Note: the PDK is modified. The flow below ran on IHP SG13G2 with a modified .lib file, in which the cells' delays, pin capacitances and power were randomly rescaled. The results are therefore not those of the original IHP SG13G2. The other PDK files (.lef, .gds, wire RC) are unchanged.

`config.mk`:
```
export PLATFORM = ihp-sg13g2
export DESIGN_NAME = seq_pattern_detector_flat
export DESIGN_NICKNAME = d
export VERILOG_FILES = /design/src/rtl/seq_pattern_detector_if.sv /design/src/rtl/seq_pattern_detector.sv /design/src/flat_wrapper.sv
export SDC_FILE = /design/constraint.sdc
export NUM_CORES = 1
export LEC_CHECK = 0
export ABC_CLOCK_PERIOD_IN_PS = 1100
export BUFFER_PORTS_ARGS = -buffer_cell sg13g2_buf_4
export CAP_MARGIN = 15
export CORE_ASPECT_RATIO = 0.7
export CORE_MARGIN = 20
export CORE_UTILIZATION = 50
export CTS_CLUSTER_DIAMETER = 60
export CTS_CLUSTER_SIZE = 8
export DETAILED_ROUTE_END_ITERATION = 8
export LIB_FILES = /design/modified/sg13g2_stdcell_typ_1p20V_25C.lib
export PLACE_DENSITY = 0.76
export SYNTH_ARGS = -nofsm -noshare
export SYNTH_HDL_FRONTEND = slang
export SYNTH_SLANG_ARGS = --single-unit
```
`constraint.sdc`:
```
create_clock -name clk -period 1.1 [get_ports clk]
set_clock_uncertainty 0.15 [all_clocks]
set_input_delay 0.22 -clock clk [delete_from_list [all_inputs] [get_ports clk]]
set_output_delay 0.22 -clock clk [all_outputs]
set_load 0.005 [all_outputs]
```
`src/rtl/seq_pattern_detector_if.sv`:
```
// Signal bundle for seq_pattern_detector: configuration, serial input and detect/count outputs.
// The master drives configuration and data; the detector sits on the slave modport.
interface seq_pattern_detector_if #(
  parameter int unsigned MAX_LEN = 8,
  parameter int unsigned LEN_W   = $clog2(MAX_LEN + 1),
  parameter int unsigned CNT_W   = 16
);
  logic               cfg_load;
  logic [MAX_LEN-1:0] pattern;
  logic [LEN_W-1:0]   pat_len;
  logic               overlap_en;
  logic               din;
  logic               din_valid;
  logic               cnt_clr;
  logic               detect;
  logic               busy;
  logic [CNT_W-1:0]   match_count;

  modport master (
    output cfg_load, pattern, pat_len, overlap_en, din, din_valid, cnt_clr,
    input  detect, busy, match_count
  );

  modport slave (
    input  cfg_load, pattern, pat_len, overlap_en, din, din_valid, cnt_clr,
    output detect, busy, match_count
  );
endinterface

```
`src/rtl/seq_pattern_detector.sv`:
```
// Programmable serial pattern detector with overlapping/non-overlapping search.
// Optional saturating match counter enabled by defining SEQ_DET_MATCH_CNT_EN.
module seq_pattern_detector #(
  parameter int unsigned MAX_LEN = 8,
  parameter int unsigned LEN_W   = $clog2(MAX_LEN + 1),
  parameter int unsigned CNT_W   = 16
) (
  input logic                   clk,
  input logic                   rst_n,
  seq_pattern_detector_if.slave bus
);

  typedef enum logic [1:0] {StIdle, StFill, StRun} state_e;

  state_e             state_q, state_d;
  logic [MAX_LEN-1:0] hist_q, hist_d, pat_q, pat_d;
  logic [LEN_W-1:0]   fill_q, fill_d, len_q, len_d;
  logic               ovl_q, ovl_d;
  logic               detect_q, detect_d;

  logic [MAX_LEN-1:0] hist_next, mask;
  logic [LEN_W-1:0]   fill_next, len_clamped;
  logic               accept, match;

  always_ff @(posedge clk or negedge rst_n) begin
    if (!rst_n) begin
      state_q  <= StIdle;
      hist_q   <= '0;
      fill_q   <= '0;
      pat_q    <= '0;
      len_q    <= '0;
      ovl_q    <= 1'b0;
      detect_q <= 1'b0;
    end else begin
      state_q  <= state_d;
      hist_q   <= hist_d;
      fill_q   <= fill_d;
      pat_q    <= pat_d;
      len_q    <= len_d;
      ovl_q    <= ovl_d;
      detect_q <= detect_d;
    end
  end

  // Datapath: candidate history/fill and the masked comparison against the active pattern.
  always_comb begin
    accept      = bus.din_valid && (state_q != StIdle);
    hist_next   = {hist_q[MAX_LEN-2:0], bus.din};
    fill_next   = (fill_q == LEN_W'(MAX_LEN)) ? fill_q : fill_q + 1'b1;
    len_clamped = (bus.pat_len > LEN_W'(MAX_LEN)) ? LEN_W'(MAX_LEN) : bus.pat_len;
    for (int unsigned i = 0; i < MAX_LEN; i++) begin
      mask[i] = (i < 32'(len_q));
    end
    match = (len_q != '0) && (fill_next >= len_q) && ((hist_next & mask) == (pat_q & mask));
  end

  // Next state: cfg_load takes priority over any bit presented in the same cycle.
  always_comb begin
    state_d = state_q;
    hist_d  = hist_q;
    fill_d  = fill_q;
    pat_d   = pat_q;
    len_d   = len_q;
    ovl_d   = ovl_q;
    if (bus.cfg_load) begin
      pat_d   = bus.pattern;
      len_d   = len_clamped;
      ovl_d   = bus.overlap_en;
      hist_d  = '0;
      fill_d  = '0;
      state_d = (len_clamped == '0) ? StIdle : StFill;
    end else if (accept) begin
      hist_d = hist_next;
      fill_d = fill_next;
      if (match && !ovl_q) begin
        fill_d  = '0;
        state_d = StFill;
      end else if (fill_next >= len_q) begin
        state_d = StRun;
      end
    end
  end

  always_comb begin
    detect_d = !bus.cfg_load && accept && match;
    bus.busy = (state_q != StIdle);
  end

  assign bus.detect = detect_q;

`ifdef SEQ_DET_MATCH_CNT_EN
  logic [CNT_W-1:0] cnt_q, cnt_d;

  always_comb begin
    cnt_d = cnt_q;
    if (bus.cnt_clr) begin
      cnt_d = '0;
    end else if (detect_d && (cnt_q != {CNT_W{1'b1}})) begin
      cnt_d = cnt_q + 1'b1;
    end
  end

  always_ff @(posedge clk or negedge rst_n) begin
    if (!rst_n) begin
      cnt_q <= '0;
    end else begin
      cnt_q <= cnt_d;
    end
  end

  assign bus.match_count = cnt_q;
`else
  logic unused_cnt_clr;
  assign unused_cnt_clr  = bus.cnt_clr;
  assign bus.match_count = '0;
`endif

endmodule

```
`src/flat_wrapper.sv`:
```
// flat-port wrapper written by rule: the top's interface ports become plain ports
module seq_pattern_detector_flat 
#(
  parameter int unsigned MAX_LEN = 8,
  parameter int unsigned LEN_W   = $clog2(MAX_LEN + 1),
  parameter int unsigned CNT_W   = 16
)
  (clk, rst_n, bus_cfg_load, bus_pattern, bus_pat_len, bus_overlap_en, bus_din, bus_din_valid, bus_cnt_clr, bus_detect, bus_busy, bus_match_count);
  seq_pattern_detector_if #(.MAX_LEN(MAX_LEN), .LEN_W(LEN_W), .CNT_W(CNT_W)) bus_i ();
  input logic clk;
  input logic rst_n;
  input wire logic [$bits(bus_i.cfg_load)-1:0] bus_cfg_load;
  input wire logic [$bits(bus_i.pattern)-1:0] bus_pattern;
  input wire logic [$bits(bus_i.pat_len)-1:0] bus_pat_len;
  input wire logic [$bits(bus_i.overlap_en)-1:0] bus_overlap_en;
  input wire logic [$bits(bus_i.din)-1:0] bus_din;
  input wire logic [$bits(bus_i.din_valid)-1:0] bus_din_valid;
  input wire logic [$bits(bus_i.cnt_clr)-1:0] bus_cnt_clr;
  output wire logic [$bits(bus_i.detect)-1:0] bus_detect;
  output wire logic [$bits(bus_i.busy)-1:0] bus_busy;
  output wire logic [$bits(bus_i.match_count)-1:0] bus_match_count;
  assign bus_i.cfg_load = bus_cfg_load;
  assign bus_i.pattern = bus_pattern;
  assign bus_i.pat_len = bus_pat_len;
  assign bus_i.overlap_en = bus_overlap_en;
  assign bus_i.din = bus_din;
  assign bus_i.din_valid = bus_din_valid;
  assign bus_i.cnt_clr = bus_cnt_clr;
  assign bus_detect = bus_i.detect;
  assign bus_busy = bus_i.busy;
  assign bus_match_count = bus_i.match_count;
  seq_pattern_detector #(.MAX_LEN(MAX_LEN), .LEN_W(LEN_W), .CNT_W(CNT_W)) u_core (.clk(clk), .rst_n(rst_n), .bus(bus_i));
endmodule
```
`ihp-sg13g2_excerpts/config.mk`:
```
# From ihp-sg13g2/config.mk (excerpt)
# The design's config.mk overrides what is set with ?=.
export DONT_USE_CELLS += \
sg13g2_lgcp_1 \
sg13g2_sighold \
sg13g2_slgcp_1 \
sg13g2_dfrbp_2
export IO_PLACER_V ?= Metal2
export IO_PLACER_H ?= Metal3
export CORE_MARGIN ?= 17.5
export PLACE_DENSITY ?= 0.65
export MIN_ROUTING_LAYER    ?= Metal2
export MAX_ROUTING_LAYER    ?= Metal5
```
`ihp-sg13g2_excerpts/tech.lef`:
```
# From ihp-sg13g2/lef/sg13g2_tech.lef (excerpt)
LAYER Metal1
  TYPE ROUTING ;
  DIRECTION HORIZONTAL ;
  PITCH 0.42 ;
  WIDTH 0.16 ;
END Metal1
LAYER Metal2
  TYPE ROUTING ;
  DIRECTION VERTICAL ;
  PITCH 0.48 ;
  WIDTH 0.20 ;
END Metal2
LAYER Metal3
  TYPE ROUTING ;
  DIRECTION HORIZONTAL ;
  PITCH 0.42 ;
  WIDTH 0.20 ;
END Metal3
LAYER Metal4
  TYPE ROUTING ;
  DIRECTION VERTICAL ;
  PITCH 0.48 ;
  WIDTH 0.20 ;
END Metal4
LAYER Metal5
  TYPE ROUTING ;
  DIRECTION HORIZONTAL ;
  PITCH 0.42 ;
  WIDTH 0.20 ;
END Metal5
# From ihp-sg13g2/lef/sg13g2_stdcell.lef (excerpt)
SITE CoreSite
  CLASS CORE ;
  SIZE 0.48 BY 3.78 ;
END CoreSite
```
`ihp-sg13g2_excerpts/setRC.tcl`:
```
# From ihp-sg13g2/setRC.tcl (excerpt)
# kohm/um and pF/um, for estimates until the routed wires are extracted.
set_layer_rc -layer Metal2 -resistance 2.53519E-03 -capacitance 1.69121E-04
set_layer_rc -layer Metal3 -resistance 1.54329E-03 -capacitance 1.82832E-04
set_layer_rc -layer Metal4 -resistance 6.31424E-04 -capacitance 1.66454E-04
set_layer_rc -layer Metal5 -resistance 6.84051E-04 -capacitance 8.57431E-05
set_wire_rc -signal -resistance 2.07259E-03 -capacitance 1.73072E-04
set_wire_rc -clock -resistance 2.48603E-03 -capacitance 1.44812E-04
```
`ihp-sg13g2_excerpts/modified/cells.lib`:
```
/* Modified .lib (not the original IHP SG13G2 values) */
/* An excerpt, not the whole library; the values are the modified ones that the flow read. It holds,
   for a selection of cell families, the type with the most total area after synthesis of run 1.
   Some cells of the worst setup path after synthesis of run 1 are included. Some of that path's
   arcs have their delay table, with only the index points near the path's slews and loads. Where
   several tables fit an arc's edges, the slowest sets its delay; tables that set no delay on this
   path are left out. The other tables are samples, cut to their first index points. Everything else
   is left out. */
/* /design/modified/sg13g2_stdcell_typ_1p20V_25C.lib (modified) */
library (sg13g2_stdcell_typ_1p20V_25C) {
  delay_model : table_lookup;
  capacitive_load_unit (1,pf);
  leakage_power_unit : "1pW";
  time_unit : "1ns";
  voltage_unit : "1V";
  nom_voltage : 1.2;
  power_lut_template (POWER_7x7ds1) {
    variable_1 : input_transition_time;
    variable_2 : total_output_net_capacitance;
  }
  lu_table_template (TIMING_DELAY_7x7ds1) {
    variable_1 : input_net_transition;
    variable_2 : total_output_net_capacitance;
  }
  power_lut_template (passive_POWER_7x1ds1) {
    variable_1 : input_transition_time;
  }
  cell (sg13g2_a21oi_1) {
    area : 9.072;
    cell_leakage_power : 152.254;
    pin (Y) {
      direction : "output";
      function : "!((A1*A2)+B1)";
      max_capacitance : 0.3;
    }
    pin (A1) {
      direction : "input";
      capacitance : 0.00331531;
      rise_capacitance : 0.00328451;
      fall_capacitance : 0.00334611;
    }
    pin (A2) {
      direction : "input";
      capacitance : 0.00335444;
      rise_capacitance : 0.0034054;
      fall_capacitance : 0.00330348;
    }
    pin (B1) {
      direction : "input";
      capacitance : 0.00316612;
      rise_capacitance : 0.00324368;
      fall_capacitance : 0.00308857;
    }
  }
  cell (sg13g2_a22oi_1) {
    area : 10.8486;
    pin (Y) {
      direction : "output";
      function : "!((A1*A2)+(B1*B2))";
      max_capacitance : 0.3;
      timing () {
        related_pin : "B1";
        timing_sense : negative_unate;
        timing_type : combinational;
        when : "(A1 * !A2)";
        cell_rise (TIMING_DELAY_7x7ds1) {
          index_1 ("0.0186, 0.0966, 0.174");
          index_2 ("0.001, 0.0234, 0.039");
          values ( \
            "0.0370579, 0.123035, 0.181666", \
            "0.0569358, 0.146398, 0.20521", \
            "0.0704945, 0.168762, 0.228049" \
          );
        }
      }
    }
    pin (A1) {
      direction : "input";
      capacitance : 0.00341397;
      rise_capacitance : 0.00338863;
      fall_capacitance : 0.00343932;
    }
    pin (A2) {
      direction : "input";
      capacitance : 0.00340526;
      rise_capacitance : 0.00346177;
      fall_capacitance : 0.00334876;
    }
    pin (B1) {
      direction : "input";
      capacitance : 0.00334166;
      rise_capacitance : 0.00349256;
      fall_capacitance : 0.00319077;
    }
    pin (B2) {
      direction : "input";
      capacitance : 0.00331693;
      rise_capacitance : 0.00338667;
      fall_capacitance : 0.0032472;
    }
  }
  cell (sg13g2_and2_1) {
    area : 9.072;
    cell_leakage_power : 177.517;
    pin (X) {
      direction : "output";
      function : "(A*B)";
      max_capacitance : 0.3;
      timing () {
        related_pin : "A";
        timing_sense : positive_unate;
        timing_type : combinational;
        cell_rise (TIMING_DELAY_7x7ds1) {
          index_1 ("0.0186, 0.0966");
          index_2 ("0.001, 0.0234");
          values ( \
            "0.0490601, 0.0999607", \
            "0.0728805, 0.124501" \
          );
        }
      }
    }
    pin (A) {
      direction : "input";
      capacitance : 0.00221203;
      rise_capacitance : 0.0022136;
      fall_capacitance : 0.00221044;
    }
    pin (B) {
      direction : "input";
      capacitance : 0.00220642;
      rise_capacitance : 0.00225286;
      fall_capacitance : 0.00215998;
    }
  }
  cell (sg13g2_buf_1) {
    area : 7.2576;
    cell_leakage_power : 118.039;
    pin (X) {
      direction : "output";
      function : "A";
      max_capacitance : 0.3;
    }
    pin (A) {
      direction : "input";
      capacitance : 0.00167491;
      rise_capacitance : 0.00169662;
      fall_capacitance : 0.0016532;
    }
  }
  cell (sg13g2_buf_16) {
    area : 45.36;
    pin (X) {
      direction : "output";
      function : "A";
      max_capacitance : 4.8;
      timing () {
        related_pin : "A";
        timing_sense : positive_unate;
        timing_type : combinational;
        cell_rise (TIMING_DELAY_7x7ds1) {
          index_1 ("0.0186, 0.0966, 0.174");
          index_2 ("0.001, 0.3744, 0.624");
          values ( \
            "0.0464548, 0.107852, 0.144422", \
            "0.0776963, 0.140084, 0.176578", \
            "0.0979616, 0.162023, 0.198354" \
          );
        }
      }
    }
    pin (A) {
      direction : "input";
      capacitance : 0.0126169;
      rise_capacitance : 0.0128285;
      fall_capacitance : 0.0124054;
    }
  }
  cell (sg13g2_dfrbpq_1) {
    area : 48.9888;
    cell_leakage_power : 413.518;
    pin (Q) {
      direction : "output";
      function : "IQ";
      max_capacitance : 0.3;
      timing () {
        related_pin : "CLK";
        timing_sense : non_unate;
        timing_type : rising_edge;
        cell_rise (TIMING_DELAY_7x7ds1) {
          index_1 ("0.0186, 0.0966");
          index_2 ("0.001, 0.0234, 0.039");
          values ( \
            "0.139118, 0.197185, 0.235736", \
            "0.172556, 0.231135, 0.269789" \
          );
        }
      }
    }
    pin (CLK) {
      direction : "input";
      capacitance : 0.00213265;
      rise_capacitance : 0.0022864;
      fall_capacitance : 0.00195328;
      internal_power () {
        rise_power (passive_POWER_7x1ds1) {
          index_1 ("0.0186, 0.0966, 0.174");
          values ( \
            "0.00983165, 0.00948784, 0.00951134" \
          );
        }
      }
    }
    pin (D) {
      direction : "input";
      capacitance : 0.00109311;
      rise_capacitance : 0.00108534;
      fall_capacitance : 0.00110088;
    }
    pin (RESET_B) {
      direction : "input";
      capacitance : 0.00391673;
      rise_capacitance : 0.00392437;
      fall_capacitance : 0.00391035;
    }
    ff (IQ,IQN) {
      clear : "RESET_B'";
      clocked_on : "CLK";
      next_state : "D";
    }
  }
  cell (sg13g2_inv_1) {
    area : 5.4432;
    cell_leakage_power : 64.8933;
    pin (Y) {
      direction : "output";
      function : "!(A)";
      max_capacitance : 0.3;
      timing () {
        related_pin : "A";
        timing_sense : negative_unate;
        timing_type : combinational;
        cell_rise (TIMING_DELAY_7x7ds1) {
          index_1 ("0.0186, 0.0966");
          index_2 ("0.001, 0.0234, 0.039");
          values ( \
            "0.0203591, 0.0840479, 0.126856", \
            "0.0394351, 0.126105, 0.170619" \
          );
        }
      }
    }
    pin (A) {
      direction : "input";
      capacitance : 0.00212191;
      rise_capacitance : 0.00216021;
      fall_capacitance : 0.00208363;
    }
  }
  cell (sg13g2_mux2_1) {
    area : 18.144;
    cell_leakage_power : 438.483;
    pin (X) {
      direction : "output";
      function : "(!S*A0)+(S*A1)";
      max_capacitance : 0.3;
      timing () {
        related_pin : "A0";
        timing_sense : positive_unate;
        timing_type : combinational;
        cell_rise (TIMING_DELAY_7x7ds1) {
          index_1 ("0.0186, 0.0966, 0.174");
          index_2 ("0.001, 0.0234");
          values ( \
            "0.0521009, 0.0986729", \
            "0.0755211, 0.122313", \
            "0.0914583, 0.138839" \
          );
        }
      }
      internal_power () {
        related_pin : "S";
        rise_power (POWER_7x7ds1) {
          index_1 ("0.0186, 0.0966");
          index_2 ("0.001, 0.0234");
          values ( \
            "0.0100752, 0.0104977", \
            "0.00997383, 0.0103749" \
          );
        }
      }
    }
    pin (A0) {
      direction : "input";
      capacitance : 0.00211322;
      rise_capacitance : 0.00214549;
      fall_capacitance : 0.00208094;
    }
    pin (A1) {
      direction : "input";
      capacitance : 0.0021923;
      rise_capacitance : 0.00222444;
      fall_capacitance : 0.00216016;
    }
    pin (S) {
      direction : "input";
      capacitance : 0.00383824;
      rise_capacitance : 0.00387341;
      fall_capacitance : 0.00380306;
    }
  }
  cell (sg13g2_nand2_1) {
    area : 7.2576;
    cell_leakage_power : 130.805;
    pin (Y) {
      direction : "output";
      function : "!(A*B)";
      max_capacitance : 0.3;
      internal_power () {
        related_pin : "B";
        rise_power (POWER_7x7ds1) {
          index_1 ("0.0186, 0.0966, 0.174");
          index_2 ("0.001, 0.0234, 0.039");
          values ( \
            "0.00195651, 0.00210449, 0.00207974", \
            "0.0018035, 0.00196796, 0.00197317", \
            "0.00192019, 0.0019061, 0.00194332" \
          );
        }
      }
    }
    pin (A) {
      direction : "input";
      capacitance : 0.00274163;
      rise_capacitance : 0.00278126;
      fall_capacitance : 0.00270201;
    }
    pin (B) {
      direction : "input";
      capacitance : 0.00282921;
      rise_capacitance : 0.00294123;
      fall_capacitance : 0.00271719;
    }
  }
  cell (sg13g2_nand3_1) {
    area : 9.072;
    pin (Y) {
      direction : "output";
      function : "!(A*B*C)";
      max_capacitance : 0.3;
      timing () {
        related_pin : "C";
        timing_sense : negative_unate;
        timing_type : combinational;
        cell_fall (TIMING_DELAY_7x7ds1) {
          index_1 ("0.0186, 0.0966");
          index_2 ("0.001, 0.0234, 0.039");
          values ( \
            "0.0440063, 0.148235, 0.219791", \
            "0.0638275, 0.172298, 0.244237" \
          );
        }
      }
    }
    pin (A) {
      direction : "input";
      capacitance : 0.00273578;
      rise_capacitance : 0.00276995;
      fall_capacitance : 0.00270161;
    }
    pin (B) {
      direction : "input";
      capacitance : 0.00285902;
      rise_capacitance : 0.00295916;
      fall_capacitance : 0.00275887;
    }
    pin (C) {
      direction : "input";
      capacitance : 0.00283021;
      rise_capacitance : 0.00294524;
      fall_capacitance : 0.00271519;
    }
  }
  cell (sg13g2_nor2_1) {
    area : 7.2576;
    cell_leakage_power : 143.458;
    pin (Y) {
      direction : "output";
      function : "!(A+B)";
      max_capacitance : 0.3;
    }
    pin (A) {
      direction : "input";
      capacitance : 0.00234132;
      rise_capacitance : 0.00231938;
      fall_capacitance : 0.00236327;
    }
    pin (B) {
      direction : "input";
      capacitance : 0.00224768;
      rise_capacitance : 0.00230443;
      fall_capacitance : 0.00219091;
    }
  }
  cell (sg13g2_nor3_2) {
    area : 16.3296;
    pin (Y) {
      direction : "output";
      function : "!(A+B+C)";
      max_capacitance : 0.6;
      timing () {
        related_pin : "B";
        timing_sense : negative_unate;
        timing_type : combinational;
        cell_rise (TIMING_DELAY_7x7ds1) {
          index_1 ("0.0186, 0.0966");
          index_2 ("0.001, 0.0468, 0.078");
          values ( \
            "0.0659915, 0.274783, 0.414778", \
            "0.0910285, 0.304458, 0.445006" \
          );
        }
      }
    }
    pin (A) {
      direction : "input";
      capacitance : 0.00443496;
      rise_capacitance : 0.00438431;
      fall_capacitance : 0.00448561;
    }
    pin (B) {
      direction : "input";
      capacitance : 0.00442889;
      rise_capacitance : 0.00442762;
      fall_capacitance : 0.00443015;
    }
    pin (C) {
      direction : "input";
      capacitance : 0.00429032;
      rise_capacitance : 0.00442223;
      fall_capacitance : 0.00415842;
    }
  }
  cell (sg13g2_o21ai_1) {
    area : 9.072;
    cell_leakage_power : 170.964;
    pin (Y) {
      direction : "output";
      function : "!((A1+A2)*B1)";
      max_capacitance : 0.3;
      timing () {
        related_pin : "A1";
        timing_sense : negative_unate;
        timing_type : combinational;
        cell_rise (TIMING_DELAY_7x7ds1) {
          index_1 ("0.0186, 0.0966, 0.174");
          index_2 ("0.001, 0.0234, 0.039");
          values ( \
            "0.0407733, 0.136412, 0.2019", \
            "0.0581625, 0.15618, 0.22184", \
            "0.0694692, 0.173097, 0.238997" \
          );
        }
      }
    }
    pin (A1) {
      direction : "input";
      capacitance : 0.00256238;
      rise_capacitance : 0.00263278;
      fall_capacitance : 0.00249198;
    }
    pin (A2) {
      direction : "input";
      capacitance : 0.00253886;
      rise_capacitance : 0.00268093;
      fall_capacitance : 0.00239678;
    }
    pin (B1) {
      direction : "input";
      capacitance : 0.00243932;
      rise_capacitance : 0.00250771;
      fall_capacitance : 0.00237093;
    }
  }
  cell (sg13g2_or2_1) {
    area : 9.072;
    pin (X) {
      direction : "output";
      function : "(A+B)";
      max_capacitance : 0.3;
      timing () {
        related_pin : "B";
        timing_sense : positive_unate;
        timing_type : combinational;
        cell_fall (TIMING_DELAY_7x7ds1) {
          index_1 ("0.0186, 0.0966");
          index_2 ("0.001, 0.0234, 0.039");
          values ( \
            "0.0662326, 0.116112, 0.143721", \
            "0.0908423, 0.141388, 0.169248" \
          );
        }
      }
    }
    pin (A) {
      direction : "input";
      capacitance : 0.00269094;
      rise_capacitance : 0.00268064;
      fall_capacitance : 0.00270123;
    }
    pin (B) {
      direction : "input";
      capacitance : 0.00250386;
      rise_capacitance : 0.00256037;
      fall_capacitance : 0.00244734;
    }
  }
  cell (sg13g2_or2_2) {
    area : 10.8864;
    cell_leakage_power : 198.38;
    pin (X) {
      direction : "output";
      function : "(A+B)";
      max_capacitance : 0.6;
    }
    pin (A) {
      direction : "input";
      capacitance : 0.00267714;
      rise_capacitance : 0.00266436;
      fall_capacitance : 0.00268992;
    }
    pin (B) {
      direction : "input";
      capacitance : 0.00248916;
      rise_capacitance : 0.00254627;
      fall_capacitance : 0.00243203;
    }
  }
  cell (sg13g2_tielo) {
    area : 7.2576;
    cell_leakage_power : 53.7986;
    pin (L_LO) {
      direction : "output";
      function : "0";
    }
  }
  cell (sg13g2_xor2_1) {
    area : 14.5152;
    cell_leakage_power : 195.906;
    pin (X) {
      direction : "output";
      function : "(A^B)";
      max_capacitance : 0.3;
      timing () {
        related_pin : "B";
        timing_sense : positive_unate;
        timing_type : combinational;
        when : "!A";
        cell_fall (TIMING_DELAY_7x7ds1) {
          index_1 ("0.0186, 0.0966, 0.174");
          index_2 ("0.001, 0.0234");
          values ( \
            "0.0680102, 0.119176", \
            "0.0942295, 0.146609", \
            "0.112084, 0.165781" \
          );
        }
      }
    }
    pin (A) {
      direction : "input";
      capacitance : 0.0064347;
      rise_capacitance : 0.00651129;
      fall_capacitance : 0.00635811;
    }
    pin (B) {
      direction : "input";
      capacitance : 0.00575188;
      rise_capacitance : 0.00584278;
      fall_capacitance : 0.00566098;
    }
  }
}
```
# results with the modified .lib
# Word level (Yosys, flattened, before mapping)
# Cells that the tools add are included.
[op_classes]
n_reduce_logical = 14
n_eq_ne = 2
order_cmp = 10
bitwise_logic = 2
n_addsub = 1
muxes = 12
[ops]
columns = ["operator", "n"]
rows = [
  ["two-way mux 4 bit", 5],
  ["bitwise AND 8 bit", 2],
  ["< comparator 3 x 4 -> 1 bit, first input constant", 4],
  ["two-way mux 7 bit", 2],
  ["equality test 8 bit", 1],
  ["< comparator 1 x 4 -> 1 bit, first input constant", 2],
  ["< comparator 2 x 4 -> 1 bit, first input constant", 2],
  ["two-way mux 2 bit", 4],
  ["logical AND 1 bit", 6],
  ["adder 4 x 1 -> 4 bit, second input constant", 1],
  ["equality test 4 bit, second input constant", 1],
  [">= comparator 4 bit", 1],
  ["greater-than comparator 4 bit, second input constant", 1],
  ["logical NOT 4 bit", 1],
  ["nonzero test 2 bit", 2],
  ["nonzero test 4 bit", 1],
  ["nonzero test 3 bit", 1],
  ["logical NOT 1 bit", 2],
  ["AND reduction 2 bit", 1],
  ["two-way mux 1 bit", 1],
]
[word_totals]
ff_bits = 27
wordCells = 48
output_inout_bits = 18
in_bits = 19

# Depth between registers and ports, before layout
# Gate-level depths: netlist of run 1.
[depth]
depth_word = 9
ltp_mapped = 8
ltp_nobuf = 7

# Worst setup path after synthesis of run 1
# Ideal clock, no wire load.
[synth_timing]
kind = "register to register"
startpoint = "register u_core.fill_q[2]"
endpoint = "register u_core.state_q[1]"
arrival_ns = 0.786
path_stages_with_launch = 9
path_slack_ns = 0.054
n_path_buf = 1
synth_period_minus_slack_ns = 1.046
required_time_ns = 0.839
setup_time_ns = 0.111
path_cell_list = "dfrbpq_1 > buf_16 > nand3_1 > xor2_1 > a22oi_1 > a22oi_1 > or2_1 > nor2b_1 > nor3_2"
[synth_via]
elab_chain_len = 9
elab_cells_between_ends = 12
classes_between = "add/sub: 1; order compare: 1; eq/ne: 1; mux: 4; reduce/logical: 5"
[synth_lines]
columns = ["item", "line_no", "rtl"]
rows = [
  ["start, declared", "seq_pattern_detector.sv:17", "logic [LEN_W-1:0] fill_q, fill_d, len_q, len_d;"],
  ["start signal, assigned", "seq_pattern_detector.sv:37", "fill_q <= fill_d;"],
  ["adder 4 x 1 -> 4 bit or equality test 4 bit (tied branches)", "seq_pattern_detector.sv:49", "fill_next = (fill_q == LEN_W'(MAX_LEN)) ? fill_q : fill_q + 1'b1;"],
  ["two-way mux 4 bit *", "seq_pattern_detector.sv:49", ""],
  [">= comparator 4 bit *", "seq_pattern_detector.sv:54, seq_pattern_detector.sv:78", ""],
  ["logical AND 1 bit (2 in series)", "seq_pattern_detector.sv:54", "match = (len_q != '0) && (fill_next >= len_q) && ((hist_next & mask) == (pat_q & mask));"],
  ["logical AND 1 bit", "seq_pattern_detector.sv:75", "if (match && !ovl_q) begin"],
  ["two-way mux 2 bit", "seq_pattern_detector.sv:75", ""],
  ["two-way mux 2 bit", "seq_pattern_detector.sv:72", "end else if (accept) begin"],
  ["two-way mux 2 bit", "seq_pattern_detector.sv:65", "if (bus.cfg_load) begin"],
  ["end signal, assigned", "seq_pattern_detector.sv:27", "state_q <= StIdle;"],
  ["end signal, assigned", "seq_pattern_detector.sv:35", "state_q <= state_d;"],
  ["end, declared", "seq_pattern_detector.sv:15", "state_e state_q, state_d;"],
]
# Mark *: on every way between the ends. The rest lies on a longest branch, timed or not. The select of a mux whose other input is x is not followed.
# A chain may end at the register's enable or synchronous reset.

# Final worst setup path of run 1
[layout_timing]
startpoint = "register u_core.pat_q[4]"
endpoint = "register u_core.fill_q[0]"
[layout_via]
elab_chain_len = 7
[layout_lines]
columns = ["item", "line_no", "rtl"]
rows = [
  ["start, declared", "seq_pattern_detector.sv:16", "logic [MAX_LEN-1:0] hist_q, hist_d, pat_q, pat_d;"],
  ["start signal, assigned", "seq_pattern_detector.sv:38", "pat_q <= pat_d;"],
  ["bitwise AND 8 bit", "seq_pattern_detector.sv:54", ""],
  ["equality test 8 bit", "seq_pattern_detector.sv:54", ""],
  ["logical AND 1 bit", "seq_pattern_detector.sv:54", ""],
  ["logical AND 1 bit", "seq_pattern_detector.sv:75", ""],
  ["two-way mux 4 bit", "seq_pattern_detector.sv:75", ""],
  ["two-way mux 4 bit", "seq_pattern_detector.sv:72", ""],
  ["two-way mux 4 bit", "seq_pattern_detector.sv:65", ""],
]
# No other way between the ends. The select of a mux whose other input is x is not followed.

# The excerpt's cells in the synthesized netlist of run 1
[synth_cell_usage]
columns = ["cell", "n", "area_um2"]
rows = [
  ["dfrbpq_1", 27, 1322.7],
  ["mux2_1", 13, 235.9],
  ["nand2_1", 23, 166.9],
  ["buf_1", 19, 137.9],
  ["a21oi_1", 15, 136.1],
  ["xor2_1", 6, 87.1],
  ["o21ai_1", 9, 81.6],
  ["nor2_1", 9, 65.3],
  ["buf_16", 1, 45.4],
  ["inv_1", 4, 21.8],
  ["or2_2", 2, 21.8],
  ["a22oi_1", 2, 21.7],
  ["and2_1", 2, 18.1],
  ["or2_1", 2, 18.1],
  ["nor3_2", 1, 16.3],
  ["nand3_1", 1, 9.1],
  ["tielo", 1, 7.3],
  ["other types (12)", 38, 444.5],
  ["all cells", 175, 2857.6],
]

# Worst setup path after synthesis of run 1, arc by arc
# Ideal clock, no wire load.
[synth_launch]
kind = "register to register"
launch_clock_arrival_ns = 0.0000
[synth_path_arcs]
columns = ["cell", "arc", "edges", "in_slew_ns", "load_cap_pF", "cell_delay_ns", "out_arrival_ns"]
rows = [
  ["dfrbpq_1", "CLK to Q", "rise to rise", 0.0000, 0.0128, 0.1617, 0.1617],
  ["buf_16", "A to X", "rise to rise", 0.0557, 0.0252, 0.0653, 0.2271],
  ["nand3_1", "C to Y", "rise to fall", 0.0183, 0.0132, 0.1006, 0.3276],
  ["xor2_1", "B to X", "fall to fall", 0.1004, 0.0059, 0.1066, 0.4342],
  ["a22oi_1", "B1 to Y", "fall to rise", 0.0570, 0.0035, 0.0566, 0.4908],
  ["a22oi_1", "B1 to Y", "rise to fall", 0.0485, 0.0076, 0.0508, 0.5416],
  ["or2_1", "B to X", "fall to fall", 0.0515, 0.0102, 0.0973, 0.6389],
  ["nor2b_1", "B_N to Y", "fall to fall", 0.0379, 0.0044, 0.0770, 0.7159],
  ["nor3_2", "B to Y", "fall to rise", 0.0291, 0.0011, 0.0697, 0.7856],
]
[synth_path_end]
arrival_ns = 0.7856
required_time_ns = 0.8393
path_slack_ns = 0.0537

# results with the modified .lib
==> reports/metrics.csv, run 1 <==
metric,value,unit
worstPathRequired,1.00,ns
slew_viol_final,0,
rows,16,
synthSimpleGateAreaFrac,0.1898,
peakVddDrop,3.143,mV
p_sw_frac,0.1791,
powerDensity,561.3,mW/mm2
tightest_slew,0.1481,ns
cts.sinks,27,
pwr-share-seq,0.700,
critPathMaxStageDelay,0.18,ns
grt_max_degree,9,
relSlewSlack,0.9409,
drt_iter0_markers,74,
portBuffers,19,
intPower,1.493,mW
syn_to_final_growth,13.40,%
yosysTopAreaCell,dfrbpq_1,
synthMuxAreaShare,0.08254,
h-tree-depth,2,
layout_setup_ws,0.03335,ns
post-route-period-util,0.9697,
post_dp_cell_area,0.003083,mm2
fp.dieH,103.3,um
grt_first_pass_wirelength,7761,um
setup_violations,0,
ys_top_cells_by_count,"dfrbpq_1, nand2_1, buf_1",
detail-route-antenna-nets,0,
min_path_type,in -> reg,
final_area,0.003241,mm2
grt_usage,0.05231,
min_path_cells,3,
crit_path_top_delay_cell,dfrbpq_1,
worstReg2RegEnd,u_core.fill_q[0],
leakage,154.2,nW
synth-xor-area-share,0.04572,
yosys_most_used_dff,dfrbpq_1,
cts_tree,done,
syn_inst,175,
min_to,u_core.len_q[1],
min_period,1.067,ns
r2r_slack,0.03,ns
vias,1184,
synth_compound_area_frac,0.1066,
hold_viol_final,0,
power_switching,0.3257,mW
viasPerCell,5.638,
crit_path_frequent_cell,o21ai_1,
synth_comb_area_leader,simple AND/OR/NAND/NOR gates,
dr.pass1.iters,4,
clk_latency,0.15,ns
r2r_cells,7,
timing.rr.start,u_core.pat_q[4],
core-area,0.005429,mm2
worstSetupStartpointType,register,
crit_chain,"xor2_1, nor3_2, a221oi_1, or4_1, o21ai_1, buf_1, o21ai_1",
crit_fanout,3,
fin_hold_ws,0.04441,ns
cts_buffers,5,
ios,37,
dp_slack,-0.01801,ns
critPathCaptureType,register,
antenna_found_initial,0,
drc,0,
comb_power_share,0.137,
finalNetCount,230,
die_area,0.01346,mm2
crit_arrival,0.97,ns
yosys-top-cells-area,"dfrbpq_1, mux2_1, nand2_1, buf_1, a21oi_1",
pwr-share-clk,0.163,
critical_path_class,reg -> reg,
clk_path_buf_depth,2,
nWellTaps,0,
cts_root_buf,buf_4,
yosysMostFrequentCell,dfrbpq_1,
yosysTopAreaCellShare,0.4629,
syn_area_per_cell,16.33,um2
drv_cap,0,
routedWlPerCell,24.09,um
fmax,0.9375,GHz
cts.clk_slew.worst_paths,0.04,ns
grt_pass1_vias,1238,
synth_seq_cells,27,
ys_types,29,
total_power,1.819,mW
min_from,bus_pat_len[1],
drive_gt1_frac,0.2000,
syn_area,0.002858,mm2
wl,5059,um
die_x,130.4,um
initial_core_util,0.5264,
ys_warn_count,1,
dp_hpwl,4144,um
fanout_violations,0,
outcome,"complete, no violations",
synth_seq_area_share,0.4629,
gr-total-overflow,0,
gp_congestion,0.5344,
diodes,0,
## metal layers
metal,track usage,share of wire,routed length (um),up-vias
Metal5,0,0,0,-
Metal4,0.002490,0.043,217,0
Metal3,0.08292,0.45,2279,38
Metal2,0.1309,0.51,2562,506
Metal1,-,-,-,640
## power groups by stage
stage | registers, mW | clock network, mW | logic (mW)
CTS | 1.27 | 0.313 | 0.231
floorplan | 1.26 | 0 | 0.178
global route | 1.28 | 0.339 | 0.275
finish | 1.27 | 0.296 | 0.248
detailed placement | 1.28 | 0 | 0.228
global placement | 1.28 | 0 | 0.217
## final cells by class
class | instances | area (um2)
Fill cell | 279 | 2188
Multi-Input combinational cell | 116 | 1250
Clock buffer | 5 | 72.58
Tie cell | 16 | 116.1
Inverter | 4 | 21.77
Clock inverter | 1 | 5.443
Sequential cell | 27 | 1335
Timing Repair Buffer | 41 | 439.1
## metrics by stage
step | utilization | std cells | setup TNS [ns]
6_report | 0.5969 | 210 | 0
5_1_grt | 0.5969 | 210 | -0.02952
4_1_cts | 0.5839 | 207 | 0
2_1_floorplan | - | 190 | 0
3_5_place_dp | 0.5678 | 200 | -0.02893
3_3_place_gp | 0.5678 | 200 | 0
## cells by family (layout without fill, tap and decap cells)
| kind of cell | Yosys count | in the layout |
|---|---|---|
| xor+xnor | 9 | 9 |
| flops | 27 | 27 |
| other cells | 1 | 16 |
| compound gates | 31 | 31 |
| simple gates | 63 | 63 |
| mux | 13 | 13 |
| buf+inv | 31 | 51 |
## critical path, delay by kind of cell, from the launching register on
family / cells / cell delay (ns)
DFF: 1 / 0.18
AOI/OAI and AO/OA: 3 / 0.20
xor gates and xnor gates: 1 / 0.10
buffers and inverters: 1 / 0.08
and+or+nand+nor: 2 / 0.28
## placed cells by master, fill, tap and decap left out
cell      count
buf_4        24
nand2_1      23
buf_1        20
dfrbpq_1     20
tielo        16
a21oi_1      15
mux2_1       13
o21ai_1       9
nor2_1        8
dfrbpq_2      7
xor2_1        6
nand2b_1      6
nor2b_1       5
inv_1         5
nor3_2        5
a21o_1        4
xnor2_1       3
nand3b_1      3
or2_1         2
a22oi_1       2
nor3_1        2
and2_1        2
or2_2         2
buf_2         2
nand3_1       1
nor2_2        1
nor2b_2       1
a221oi_1      1
or4_1         1
nor4_1        1
## worst max-delay path by stage
stage / startpoint / to / slack [ns] / cells after the start
floorplan: u_core.fill_q[2] / u_core.state_q[1] / 0.05 / 8
global placement: u_core.hist_q[2] / u_core.fill_q[1] / 0.03 / 7
detailed placement: u_core.hist_q[2] / u_core.fill_q[1] / -0.02 / 7
CTS: u_core.len_q[1] / u_core.fill_q[1] / 0.01 / 7
global route: u_core.len_q[3] / u_core.fill_q[1] / -0.02 / 7
finish: u_core.pat_q[4] / u_core.fill_q[0] / 0.03 / 7
## registers in the layout, summed over array words and instances (netlist names)
register / flops
u_core.pat_q: 8
u_core.hist_q: 7
u_core.fill_q: 4
u_core.len_q: 4
u_core.state_q: 2
u_core.bus.detect: 1
u_core.ovl_q: 1
## repair_timing
item | 4_1_cts | 5_1_grt
hold buffers | 0 | 0
pin swaps | 2 | 6
resized for setup | 1 | 13
gates cloned | 0 | 0
setup buffers | 1 | 3
endpoints found under the setup margin | 3 | 7
(Power assumes the default switching activity.)
==> run 2, diff against run 1 <==
--- a/config.mk
+++ b/config.mk
@@ -5,15 +5,15 @@
 export SDC_FILE = /design/constraint.sdc
 export NUM_CORES = 1
 export LEC_CHECK = 0
-export ABC_CLOCK_PERIOD_IN_PS = 1100
+export ABC_CLOCK_PERIOD_IN_PS = 900
 export BUFFER_PORTS_ARGS = -buffer_cell sg13g2_buf_4
 export CAP_MARGIN = 15
 export CORE_ASPECT_RATIO = 0.7
 export CORE_MARGIN = 20
 export CORE_UTILIZATION = 50
-export CTS_CLUSTER_DIAMETER = 60
 export CTS_CLUSTER_SIZE = 8
 export DETAILED_ROUTE_END_ITERATION = 8
+export GPL_ROUTABILITY_DRIVEN = 0
 export LIB_FILES = /design/modified/sg13g2_stdcell_typ_1p20V_25C.lib
 export PLACE_DENSITY = 0.76
 export SYNTH_ARGS = -nofsm -noshare
==> constraint.sdc (replaced) <==
create_clock -name clk -period 0.9 [get_ports clk]
set_clock_uncertainty 0.15 [all_clocks]
set_input_delay 0.18 -clock clk [delete_from_list [all_inputs] [get_ports clk]]
set_output_delay 0.18 -clock clk [all_outputs]
set_load 0.005 [all_outputs]
# results with the modified .lib
==> run 2 against run 1 <==
Net effect: the run now ends with setup timing unresolved; die area is the same; sequential cell count is the same; utilization grew 6.2 points; global-route usage grew 0.66 points; first-iteration DRC count grew 2.7%; cell count grew 19%; non-clock buffer count grew 38; sequential power grew 22%; largest cell class unchanged; design area grew 10%; combinational power grew 43%; hold slack lost 0.039 ns; critical path depth is the same.
==> reports/metrics.csv, run 2 (synthesized netlist as in run 1, its figures left out) <==
metric,value,unit
nWellTaps,0,
drt_iter0_markers,76,
finalNetCount,268,
h-tree-depth,2,
drc,0,
grt_max_degree,9,
min_from,bus_pat_len[1],
fanout_violations,0,
fp.dieH,103.3,um
relSlewSlack,0.9297,
initial_core_util,0.5264,
largest_registers,"u_core.pat_q (8), u_core.hist_q (7)",
crit_arrival,0.98,ns
worstPathRequired,0.81,ns
final_cell_mix,"buf_1, buf_4, nand2_1, dfrbpq_1, tielo",
post-route-util,0.6591,
post-place-cells,232,
r2r_cells,7,
cts.clk_slew.worst_paths,0.04,ns
drv_cap,0,
min_to,u_core.len_q[1],
top_register,u_core.pat_q,
cts_buffers,5,
dp_slack,-0.1845,ns
clk_path_buf_depth,2,
fmax,0.9295,GHz
die_area,0.01346,mm2
grt_first_pass_wirelength,8877,um
violations,setup timing,
viasPerCell,5.496,
r2r_slack,-0.18,ns
dr.pass1.iters,4,
grt_pass1_vias,1425,
core-area,0.005429,mm2
critical_path_class,reg -> reg,
powerDensity,642.5,mW/mm2
hold_viol_final,0,
min_path_cells,3,
post-route-period-util,1.195,
critPathCaptureType,register,
rows,16,
fin_hold_ws,0.005102,ns
largest_reg_flops,8,
detail-route-antenna-nets,0,
syn_to_final_growth,25.21,%
ios,37,
vias,1374,
cts_tree,done,
worstReg2RegEnd,u_core.fill_q[0],
gr-total-overflow,0,
antenna_found_initial,0,
die_x,130.4,um
mostFrequentLayoutCell,buf_1,
dp_hpwl,4420,um
post_layout_nonfiller_instances,250,
cts_root_buf,buf_4,
min_period,1.076,ns
drive_gt1_frac,0.2000,
layout_setup_ws,-0.1759,ns
portBuffers,19,
rsz0062_at_grt,true,
wl,5552,um
diodes,0,
tightest_slew,0.1763,ns
worstSetupStartpointType,register,
timing.rr.start,u_core.pat_q[3],
slew_viol_final,0,
routedWlPerCell,22.21,um
outcome,"complete, but fails checks",
cts.sinks,27,
peakVddDrop,4.056,mV
grt_usage,0.05893,
leakage,136.2,nW
setup_violations,7,
clk_latency,0.15,ns
min_path_type,in -> reg,
crit_fanout,3,
==> run 2: changes by cell type in the layout (fill, tap and decap cells not counted), moves of 2 or more <==
cell and delta:
nor2b_1 -2, nor2b_2 +2, nand2_1 -2, buf_1 +35
nand2_2 +2, dlygate4sd3_1 +2, buf_2 +3
==> run 2: how the worst max path moves through the flow <==
| stage | start | cells after the start | end |
|---|---|---|---|
| final | u_core.pat_q[3] | 7 | u_core.fill_q[0] |
| after global routing | u_core.fill_q[2] | 10 | u_core.fill_q[0] |
| after CTS | u_core.fill_q[2] | 7 | u_core.state_q[0] |
| after detailed placement | u_core.fill_q[0] | 7 | u_core.state_q[0] |
| after global placement | u_core.hist_q[2] | 7 | u_core.fill_q[1] |
| after floorplan | u_core.fill_q[1] | 8 | u_core.state_q[1] |
==> run 2: worst max-delay path, stage by stage (launching register included) <==
cell and delay (ns):
dfrbpq_1 0.17, xor2_1 0.10, nor3_2 0.10, a221oi_1 0.08, or4_1 0.15, o21ai_1 0.13
buf_1 0.08, o21ai_1 0.03
==> run 2: cell type report <==
cell class / count / area, um2
Tie cell: 16 / 116.1
Sequential cell: 27 / 1335
Fill cell: 279 / 1851
Multi-Input combinational cell: 116 / 1274
Clock inverter: 1 / 5.443
Clock buffer: 7 / 87.09
Timing Repair Buffer: 79 / 738.5
Inverter: 4 / 21.77
==> run 2: metal layers <==
layer	vias up	wire length, um	global-route usage
Metal5	-	0	0
Metal4	0	146	0
Metal3	35	2523	0.09199
Metal2	618	2882	0.1523
Metal1	721	-	-
==> run 2: timing repair <==
action                     4_1_cts  5_1_grt
pin swaps                       13        9
hold endpoints to repair         0        2
setup buffers                    5        4
hold buffers                     0        2
cloned                           0        0
setup endpoints to repair        7        7
resized for setup                9        9
==> run 2: power by group <==
group          internal (mW)  switching [mW]
Clock                  0.174           0.219
Combinational          0.182           0.171
Sequential              1.52          0.0352
==> run 2: metrics by stage <==
stage                     total power, mW  area (um2)  setup TNS, ns
after floorplan                     1.771        2988        -0.6150
after global placement              1.863        3329        -0.7958
after detailed placement            1.880        3329         -1.036
after CTS                           2.288        3498         -1.076
after global routing                2.404        3578         -1.539
final                               2.299        3578         -1.057
==> run 3, diff against run 2 <==
--- a/config.mk
+++ b/config.mk
@@ -10,12 +10,14 @@
 export CAP_MARGIN = 15
 export CORE_ASPECT_RATIO = 0.7
 export CORE_MARGIN = 20
-export CORE_UTILIZATION = 50
+export CORE_UTILIZATION = 51
+export CTS_BUF_LIST = sg13g2_buf_4
 export CTS_CLUSTER_SIZE = 8
 export DETAILED_ROUTE_END_ITERATION = 8
 export GPL_ROUTABILITY_DRIVEN = 0
 export LIB_FILES = /design/modified/sg13g2_stdcell_typ_1p20V_25C.lib
-export PLACE_DENSITY = 0.76
+export MAX_ROUTING_LAYER = Metal4
+export PLACE_DENSITY = 0.77
 export SYNTH_ARGS = -nofsm -noshare
 export SYNTH_HDL_FRONTEND = slang
 export SYNTH_SLANG_ARGS = --single-unit
# results with the modified .lib
==> run 3 against run 2 <==
Net effect: critical endpoint is now u_core.fill_q[2]; critical path depth up 1; first-iteration DRC count up 55%; the flow still finishes with violations (setup timing); combinational power about the same; die area down 1.3%.
==> reports/metrics.csv, run 3 (synthesized netlist as in run 1, its figures left out) <==
metric,value,unit
largest_registers,"u_core.pat_q (8), u_core.hist_q (7)",
min_period,1.093,ns
routedWlPerCell,23.05,um
tightest_slew,0.1435,ns
fmax,0.9151,GHz
post-route-util,0.6993,
drive_gt1_frac,0.1920,
drt_iter0_markers,118,
violations,setup timing,
syn_to_final_growth,23.87,%
wl,5762,um
top_register,u_core.pat_q,
cts_root_buf,buf_4,
final_cell_mix,"buf_1, buf_4, nand2_1, dfrbpq_1, tielo",
peakVddDrop,4.101,mV
fin_hold_ws,0.009011,ns
mostFrequentLayoutCell,buf_1,
rsz0062_at_grt,true,
cts_tree,done,
initial_core_util,0.5645,
dp_slack,-0.1810,ns
crit_arrival,0.99,ns
die_x,129.5,um
portBuffers,19,
r2r_slack,-0.19,ns
hold_viol_final,0,
critical_path_class,reg -> reg,
cts.clk_slew.worst_paths,0.04,ns
setup_violations,7,
clk_latency,0.15,ns
fp.dieH,102.6,um
antenna_found_initial,0,
largest_reg_flops,8,
grt_pass1_vias,1407,
ctsHoldBuffers,0,
ios,37,
diodes,0,
dr.pass1.iters,4,
slew_viol_final,0,
gr-total-overflow,0,
cts.sinks,27,
drc,0,
outcome,"complete, but fails checks",
drv_cap,0,
layout_setup_ws,-0.1928,ns
grt_first_pass_wirelength,8892,um
grt_usage,0.08429,
dp_hpwl,4569,um
post-place-cells,234,
clk_path_buf_depth,2,
min_path_type,in -> reg,
final_area,0.003540,mm2
leakage,117.7,nW
rows,15,
critPathCaptureType,register,
grt_max_degree,9,
worstPathRequired,0.80,ns
vias,1382,
viasPerCell,5.528,
cts_buffers,5,
worstSetupStartpointType,register,
powerDensity,650.8,mW/mm2
crit_fanout,3,
relSlewSlack,0.9428,
post_layout_nonfiller_instances,250,
post_dp_cell_area,0.003342,mm2
core-area,0.005062,mm2
nWellTaps,0,
detail-route-antenna-nets,0,
finalNetCount,268,
die_area,0.01329,mm2
post-route-period-util,1.214,
h-tree-depth,2,
fanout_violations,0,
-- run 3: changes by cell type in the layout (fill, tap and decap cells not counted), moves of 2 or more --
cell,before,now
inv_1,5,7
dfrbpq_2,7,10
nor2b_1,3,5
dlygate4sd3_1,2,0
dfrbpq_1,20,17
nor2b_2,3,1
-- run 3: timing repair --
item	in CTS	in global routing
pin swaps	5	8
setup buffers	3	7
gates resized for setup	12	5
endpoints found under the setup margin	7	12
-- run 3: cell type report --
type,count,area [um2]
Timing Repair Buffer,79,718.5
Fill cell,239,1522
Inverter,4,21.77
Clock buffer,5,72.58
Multi-Input combinational cell,116,1254
Tie cell,16,116.1
Clock inverter,3,16.33
Sequential cell,27,1341
-- run 3: layer usage --
layer / wire [um] / up-vias / part of all wire / track usage
Metal5: 0 / - / 0 / -
Metal3: 2589 / 64 / 0.45 / 0.1004
Metal4: 329 / 0 / 0.057 / 0.003119
Metal1: - / 718 / - / -
Metal2: 2843 / 600 / 0.49 / 0.1452
-- run 3: path summary, 6_finish.rpt --
kind	end	cells past startpoint	from
max	u_core.fill_q[2]	8	u_core.hist_q[2]
min	u_core.len_q[0]	3	bus_pat_len[0]
max in group asynchronous	u_core.ovl_q	2	rst_n
min in group asynchronous	u_core.hist_q[6]	1	rst_n
min reg2reg	u_core.ovl_q	1	u_core.ovl_q
max reg2reg	u_core.fill_q[2]	8	u_core.hist_q[2]
-- run 3: critical path, cell delays in order (launching register included) --
cell      delay (ns)
dfrbpq_2        0.17
xor2_1          0.10
nor3_2          0.11
a221oi_1        0.08
or4_1           0.17
buf_1           0.06
or2_2           0.09
o21ai_1         0.02
a21oi_1         0.04
-- run 3: power by group --
group | internal (mW) | switching, mW
Sequential | 1.52 | 0.0386
Clock | 0.162 | 0.229
Combinational | 0.182 | 0.174
-- run 3: stage by stage --
step	setup TNS (ns)	power [mW]
2_1_floorplan	-0.6150	1.771
3_3_place_gp	-0.8032	1.867
3_5_place_dp	-1.124	1.887
4_1_cts	-0.9816	2.291
5_1_grt	-1.556	2.403
6_report	-1.166	2.304
